<file path="config.mk">
export PLATFORM = ihp-sg13g2
export DESIGN_NAME = cpu_port_bridge
export DESIGN_NICKNAME = d
export VERILOG_FILES = /design/src/rtl/cpu_port_bridge.sv
export SDC_FILE = /design/constraint.sdc
export NUM_CORES = 1
export LEC_CHECK = 0
export ABC_AREA = 1
export BUFFER_PORTS_ARGS = -buffer_cell sg13g2_buf_2
export CAP_MARGIN = 10
export CORE_ASPECT_RATIO = 0.5
export CORE_MARGIN = 35
export CORE_UTILIZATION = 55
export CTS_BUF_LIST = sg13g2_buf_4
export DETAILED_ROUTE_END_ITERATION = 12
export GPL_ROUTABILITY_DRIVEN = 0
export PLACE_DENSITY = 0.79
export SLEW_MARGIN = 20
export SYNTH_ARGS = -nofsm -noshare
export SYNTH_HDL_FRONTEND = slang
export SYNTH_SLANG_ARGS = --single-unit
</file>
<file path="constraint.sdc">
create_clock -name clock -period 3.15 [get_ports clock]
set_clock_uncertainty 0.05 [all_clocks]
set_input_delay 0.63 -clock clock [delete_from_list [all_inputs] [get_ports clock]]
set_output_delay 0.63 -clock clock [all_outputs]
set_load 0.02 [all_outputs]
</file>
<file path="src/rtl/cpu_port_bridge.sv">
// cpu_port_bridge: host-side companion to an 8-bit CPU inPort/outPort pair.
// Inbound FIFO carries host bytes to the CPU inPort. Outbound FIFO captures
// CPU OUT writes for the host. Sticky error flags record lost or invalid transfers.
module cpu_port_bridge #(
  parameter int DEPTH = 4,
  parameter int WIDTH = 8
) (
  input  logic                     clock,
  input  logic                     reset,
  input  logic [WIDTH-1:0]         hostInData,
  input  logic                     hostInValid,
  output logic                     hostInReady,
  output logic [WIDTH-1:0]         cpuInData,
  output logic                     cpuInAvail,
  input  logic                     cpuInPop,
  input  logic [WIDTH-1:0]         cpuOutData,
  input  logic                     cpuOutStrobe,
  output logic [WIDTH-1:0]         hostOutData,
  output logic                     hostOutValid,
  input  logic                     hostOutReady,
  output logic [$clog2(DEPTH):0]   inCount,
  output logic [$clog2(DEPTH):0]   outCount,
  output logic [2:0]               errFlags,
  input  logic                     clearFlags
);

  localparam int AW = $clog2(DEPTH);
  localparam int CW = AW + 1;
  localparam logic [CW-1:0] FULL_CNT = CW'(DEPTH);
  localparam logic [CW-1:0] ZERO_CNT = {CW{1'b0}};

  // Inbound FIFO state
  logic [WIDTH-1:0] in_mem_q [DEPTH];
  logic [AW-1:0]    in_wr_q, in_wr_d, in_rd_q, in_rd_d;
  logic [CW-1:0]    in_cnt_q, in_cnt_d;
  logic             in_rdy_q, in_rdy_d;
  logic             in_push_s, in_pop_s, in_udf_s, in_perr_s;

  // Outbound FIFO state
  logic [WIDTH-1:0] out_mem_q [DEPTH];
  logic [AW-1:0]    out_wr_q, out_wr_d, out_rd_q, out_rd_d;
  logic [CW-1:0]    out_cnt_q, out_cnt_d;
  logic             out_push_s, out_pop_s, out_ovf_s;

  logic [2:0]       err_q, err_d;

  // Inbound next-state: ready is registered so no input reaches it combinationally
  always_comb begin
    in_push_s = hostInValid & in_rdy_q;
    in_perr_s = hostInValid & ~in_rdy_q;
    in_pop_s  = cpuInPop & (in_cnt_q != ZERO_CNT);
    in_udf_s  = cpuInPop & (in_cnt_q == ZERO_CNT);
    in_wr_d   = in_wr_q;
    in_rd_d   = in_rd_q;
    in_cnt_d  = in_cnt_q;
    if (in_push_s) begin
      in_wr_d = in_wr_q + AW'(1);
    end else begin
      in_wr_d = in_wr_q;
    end
    if (in_pop_s) begin
      in_rd_d = in_rd_q + AW'(1);
    end else begin
      in_rd_d = in_rd_q;
    end
    case ({in_push_s, in_pop_s})
      2'b10:   in_cnt_d = in_cnt_q + CW'(1);
      2'b01:   in_cnt_d = in_cnt_q - CW'(1);
      default: in_cnt_d = in_cnt_q;
    endcase
    in_rdy_d = (in_cnt_d != FULL_CNT);
  end

  // Outbound next-state: a strobe into a full queue survives only if the host frees a slot
  always_comb begin
    out_pop_s  = hostOutReady & (out_cnt_q != ZERO_CNT);
    out_push_s = cpuOutStrobe & ((out_cnt_q != FULL_CNT) | out_pop_s);
    out_ovf_s  = cpuOutStrobe & ~out_push_s;
    out_wr_d   = out_wr_q;
    out_rd_d   = out_rd_q;
    out_cnt_d  = out_cnt_q;
    if (out_push_s) begin
      out_wr_d = out_wr_q + AW'(1);
    end else begin
      out_wr_d = out_wr_q;
    end
    if (out_pop_s) begin
      out_rd_d = out_rd_q + AW'(1);
    end else begin
      out_rd_d = out_rd_q;
    end
    case ({out_push_s, out_pop_s})
      2'b10:   out_cnt_d = out_cnt_q + CW'(1);
      2'b01:   out_cnt_d = out_cnt_q - CW'(1);
      default: out_cnt_d = out_cnt_q;
    endcase
  end

  // Sticky flags: a set event outranks a simultaneous clear
  always_comb begin
    err_d = 3'b000;
    if (clearFlags) begin
      err_d = {in_perr_s, out_ovf_s, in_udf_s};
    end else begin
      err_d = err_q | {in_perr_s, out_ovf_s, in_udf_s};
    end
  end

  // Control registers: pointers, counts, ready and flags
  always_ff @(posedge clock or negedge reset) begin
    if (!reset) begin
      in_wr_q   <= {AW{1'b0}};
      in_rd_q   <= {AW{1'b0}};
      in_cnt_q  <= ZERO_CNT;
      in_rdy_q  <= 1'b0;
      out_wr_q  <= {AW{1'b0}};
      out_rd_q  <= {AW{1'b0}};
      out_cnt_q <= ZERO_CNT;
      err_q     <= 3'b000;
    end else begin
      in_wr_q   <= in_wr_d;
      in_rd_q   <= in_rd_d;
      in_cnt_q  <= in_cnt_d;
      in_rdy_q  <= in_rdy_d;
      out_wr_q  <= out_wr_d;
      out_rd_q  <= out_rd_d;
      out_cnt_q <= out_cnt_d;
      err_q     <= err_d;
    end
  end

  // Storage arrays: contents are meaningless until written, so no reset
  always_ff @(posedge clock) begin
    if (in_push_s) begin
      in_mem_q[in_wr_q] <= hostInData;
    end
    if (out_push_s) begin
      out_mem_q[out_wr_q] <= cpuOutData;
    end
  end

  assign hostInReady  = in_rdy_q;
  assign cpuInAvail   = (in_cnt_q != ZERO_CNT);
  assign cpuInData    = cpuInAvail ? in_mem_q[in_rd_q] : {WIDTH{1'b0}};
  assign hostOutValid = (out_cnt_q != ZERO_CNT);
  assign hostOutData  = hostOutValid ? out_mem_q[out_rd_q] : {WIDTH{1'b0}};
  assign inCount      = in_cnt_q;
  assign outCount     = out_cnt_q;
  assign errFlags     = err_q;

endmodule

</file>
### Word-level counts from Yosys, hierarchy flattened

Memory sizes are Yosys's and may differ from the RTL's.
Cells that the tools add are included.

* div/mod/pow operators: 0
* shift-type cells: 0
* multiply operators: 0
* bitwise logic cells: 11
* reduce and logical (&&, ||, !) cells: 4
* multiplexer cells: 9
* eq/ne operators: 6
* add/subtract/negate cells: 8
* $lt $le $gt $ge: 0

Operators by type and width (count)
* $mux 8: 2
* $pmux 3 s2: 2
* $add 2x1->2 const B: 4
* $and 1x1->1: 7
* $add 3x1->3 const B: 2
* $ne 3x3->1 const B: 2
* $reduce_bool 3->1: 2
* $sub 3x1->3 const B: 2
* $eq 2x1->1 const B: 2
* $eq 2x2->1 const B: 2
* $mux 1: 4
* $logic_not 3->1: 1
* $mux 3: 1
* $or 3x3->3: 1
* $not 1->1: 2
* $reduce_bool 2->1: 1
* $or 1x1->1: 1

* output and inout port bits: 28
* bits in latches: 0
* memories: 2
* flip-flop bits (word level): 18
* RAM bits: 64
* ROM bits: 0
* bits of input ports: 23

Memory list
* in_mem_q: words 4, bits a word 8, rd ports 1, clocked after memory_dff 0, write ports 1, line 33 `logic [WIDTH-1:0] in_mem_q [DEPTH];`
* out_mem_q: words 4, bits a word 8, rd ports 1, clocked after memory_dff 0, write ports 1, line 40 `logic [WIDTH-1:0] out_mem_q [DEPTH];`

### Depth between registers and ports, before layout

* depth in word-level cells: 8
* gate-level depth with buffers: 9

### Worst setup path before layout

Ideal clock, no wire load.

* path type: flip-flop to output port
* start: register in_rd_q[0]
* end: output port cpuInData[6]
* arrival: 0.781 ns
* path slack: 1.689 ns
* stages on the path, launching flop included: 7
* cell sequence: dfrbpq_1 > buf_2 > inv_1 > buf_2 > nand2b_1 > nand3_1 > a21oi_1

* word-level cells in the longest chain between the ends: 2

Ends and longest elaborated chain
* start, declared: line 34 `logic [AW-1:0] in_wr_q, in_wr_d, in_rd_q, in_rd_d;`
* start signal, assigned: line 113 `in_rd_q <= {AW{1'b0}};`
* start signal, assigned: line 122 `in_rd_q <= in_rd_d;`
* $mem_v2 4x8
* $mux 8: line 144 `assign cpuInData = cpuInAvail ? in_mem_q[in_rd_q] : {WIDTH{1'b0}};`
* end, declared: line 13 `output logic [WIDTH-1:0] cpuInData,`

No other way between the ends.

### Final worst setup path

* start: register out_rd_q[0]
* end: output port hostOutData[4]

* word-level cells in the longest chain between the ends: 2

Ends and longest elaborated chain
* start, declared: line 41 `logic [AW-1:0] out_wr_q, out_wr_d, out_rd_q, out_rd_d;`
* start signal, assigned: line 117 `out_rd_q <= {AW{1'b0}};`
* start signal, assigned: line 126 `out_rd_q <= out_rd_d;`
* $mem_v2 4x8
* $mux 8: line 146 `assign hostOutData = hostOutValid ? out_mem_q[out_rd_q] : {WIDTH{1'b0}};`
* end, declared: line 18 `output logic [WIDTH-1:0] hostOutData,`

No other way between the ends.

==> impl_summary.md <==
Timing
The final count of pins violating max slew is 0. For the pin with the worst max-slew slack, the measured transition is about 0.23 ns. Static timing analysis puts the maximum clock frequency at 481 MHz. Setup violations remaining at the end of the flow were counted as 0.

The share of the cycle needed by the critical path after routing is 66.0%. Setup total negative slack on the finished layout was measured at 0 ns. The max-fanout violation count was 1.

Setup repair after global routing left no endpoint under its margin. The number of hold violations in the final report was 0. Counting I/O delays and the setup requirement, the final critical path takes roughly 2.1 ns.

The headroom to the max-slew limit is ~90%.

Route
In the routed design, unresolved DRC markers number 0. The aggregate routed wire length is approximately 13 mm. The wire length per cell is 20.9 um.

The routed via count divided by cell count is 5.25. The detailed router finished its first iteration with 125 violations. The detail route stage leaves a number of antenna-violating nets equal to 0. The via count of the routed design is 3,164. The length of the first detailed-routing pass in iterations is 4.

Job
Max-cap violations in this run came to 0.

Worst hold path
In this run the most critical hold path is launched from in_mem_q[0][2]$_DFFE_PP_. The worst hold-check path type is reg -> reg. The worst hold path depth is 2.

The worst hold path terminates at in_mem_q[0][2]$_DFFE_PP_.

GRT
The global-route usage over all layers is 4.81%. The number of antenna violations at the first check in global routing is 0. The number of global-route vias before repair is 3,223. Entering global routing, the biggest net connects 17 pins. The remaining global-route overflow is 0. The first global-routing pass estimated 19.5 mm of wire.

Clock network
The number of sinks driven by the clock tree is 82. The number of H-tree levels is 4. The clock latency reported for the late side of the worst-skew pair is 0.28 ns. The clock-pin slew reported for the worst setup and hold paths after clock tree synthesis is 0.04 ns. TritonCTS built the clock tree. The CTS buffer count is 17.

After clock tree synthesis, the flow added hold-fix buffers numbering 0. Once the clock tree was built, the setup fixing pass inserted 0 buffers. The root buffer cell is sg13g2_buf_4.

The clock passes through at most 2 buffers. Post-CTS repair changed the size of 0 cells.

Final layout
For this run, the post-layout net count is 614. The growth of design area from synthesis to finish is 18.0%. The number of fill cells is 606. The post-route netlist has 15.3% of its cells at a drive strength greater than 1.

At the end of the flow the core is filled with cells to 69.1%. The total inserted antenna cells is 0. Leaving out fill and tap cells, the most frequent cells in the layout are 92 x sg13g2_o21ai_1, 82 x sg13g2_dfrbpq_1, 74 x sg13g2_nand2_1. Leaving out fill and tap cells, the most frequent cell in the layout is sg13g2_o21ai_1.

Synthesis
The portion of the post-synthesis area used by sequential elements is about 56%. A synthesized cell averages between 15 and 20 sq um. The area share of the largest cell type after synthesis is between 50% and 60%. Counting every instance in the synthesized netlist gives approximately 440. For this run, the number of Yosys warnings is 1. Counting distinct cell types in the post-synthesis netlist gives 21. The synthesized flop and latch total is about 80.

After synthesis the cells add up to 7120 sq um. The cell taking the most area after synthesis is sg13g2_dfrbpq_1. By area the synthesized netlist is led by sg13g2_dfrbpq_1 56%, sg13g2_o21ai_1 12%, sg13g2_nand2_1 7.5%.

Status
The final reports fail on max-fanout violations. The flow ran to the end, but the final reports show violations.

Setup path
In this run the worst path has a maximum fanout of 8. The data required time of the critical path is 2.47 ns. STA classifies the critical path endpoint as a primary output. The capture point of the worst reg-to-reg path is out_mem_q[2][3]$_DFFE_PP_.

The arrival time of the worst setup path is between 1 and 1.5 ns. In this run the critical register-to-register path is launched from outCount[0]$_DFFE_PN0P_. The critical path start-end classification is reg -> out. Counting cells, the worst reg-to-reg path comes to 8. The internal reg-to-reg setup slack is 1.82 ns.

The type of element launching the critical path is a register.

Floorplanning
The chip height is 150 um. Once the floorplan was initialized, standard cells occupied 58.5% of the core. Row generation in the floorplan step produced 20 rows. The die covers 34,700 sq um. The chip width is 231 um. After floorplanning, the core was sized to cover 12,200 sq um. For this design the top-level I/O count stands at between 50 and 60. For this floorplan the total number of well-tap instances is 0.

Placed design
The half-perimeter wire length after detailed placement is 9.87 mm. The number of input and output port buffers inserted is 50.

Power and ir drop
IR analysis of the VDD net gives a maximum drop of 0.00542 V. For this design the ratio of total power to cell area is 479 nW/um^2. The leakage power summed over all cells is 276 nW.
==> through the flow <==
stage	cells	cell area (sq um)	setup slack (ns)	power, mW	hold WS (ns)
2_1_floorplan	506	7570	1.69	3.15	0.216
3_3_place_gp	572	8070	1.42	3.58	0.224
3_5_place_dp	572	8070	1.39	3.62	0.229
4_1_cts	603	8400	1.06	4.07	0.242
5_1_grt	603	8400	0.945	4.28	0.259
6_report	603	8400	1.07	4.03	0.239
==> kinds of logic (layout without fill, tap and decap cells) <==
family / Yosys count / after routing / synth area share (%)
AND/OR/NAND/NOR: 143 / 143 / 17.1
XOR/XNOR: 12 / 12 / 2.45
other: 1 / 64 / 0.102
flip-flops: 82 / 82 / 56.5
AO/OA/AOI/OAI: 132 / 132 / 16.8
buffers and inverters: 73 / 170 / 7.06
==> cell type report <==
cell class / count / area [sq um] / share of cell area (%)
Inverter: 57 / 316 / 3.76
Multi-Input combinational cell: 287 / 2590 / 30.8
Sequential cell: 82 / 4020 / 47.8
Clock inverter: 14 / 76.2 / 0.908
Timing Repair Buffer: 82 / 686 / 8.17
Tie cell: 64 / 464 / 5.53
Clock buffer: 17 / 247 / 2.94
==> Yosys cell counts, drive strengths merged <==
library cell and n:
inv 57, dfrbpq 82, nand3 15, nand2 89, buf 16, nand4 2
nand2b 18, o21ai 92, nor2 11, a21oi 40, xnor2 12, nor2b 5
nor3 3, tiehi 1
==> report_power, final <==
group | internal (mW) | switching, mW | total [mW]
Combinational | 0.513 | 0.828 | 1.34
Sequential | 2.07 | 0.169 | 2.24
Clock | 0.210 | 0.233 | 0.443
==> layer usage <==
layer	routed length, um	GRT usage, %	vias to the layer above
Metal3	5090	7.46	45
Metal2	7270	12.3	1374
Metal1	-	-	1745
Metal4	222	0.0507	0
Metal5	0	0	-
==> state kept, by name (all words and copies together), names as in the netlist, 2 cells and up <==
register / cells
in_mem_q: 32
out_wr_q: 2
inCount: 3
out_mem_q: 32
outCount: 3
errFlags: 3
in_rd_q: 2
out_rd_q: 2
in_wr_q: 2
==> how the worst max path moves through the flow <==
stage                                        from        endpoint  slack [ns]  cells past startpoint
after detailed placement  out_rd_q[0]$_DFFE_PN0P_  hostOutData[2]        1.39                      8
after global routing      out_rd_q[0]$_DFFE_PN0P_  hostOutData[2]        0.94                      8
after global placement    out_rd_q[0]$_DFFE_PN0P_  hostOutData[6]        1.42                      8
final                     out_rd_q[0]$_DFFE_PN0P_  hostOutData[4]        1.07                      8
after CTS                 out_rd_q[0]$_DFFE_PN0P_  hostOutData[2]        1.06                      8
after floorplan            in_rd_q[0]$_DFFE_PN0P_    cpuInData[6]        1.69                      6
==> critical path, cell delays in order (launching register included) <==
cell and delay [ns]:
sg13g2_dfrbpq_1 0.18, sg13g2_inv_1 0.14, sg13g2_buf_1 0.16, sg13g2_buf_1 0.13
sg13g2_buf_1 0.17, sg13g2_a21oi_1 0.10, sg13g2_o21ai_1 0.05, sg13g2_a21oi_1 0.07
sg13g2_buf_2 0.11
Note: power is estimated with default switching activity, not from simulation.
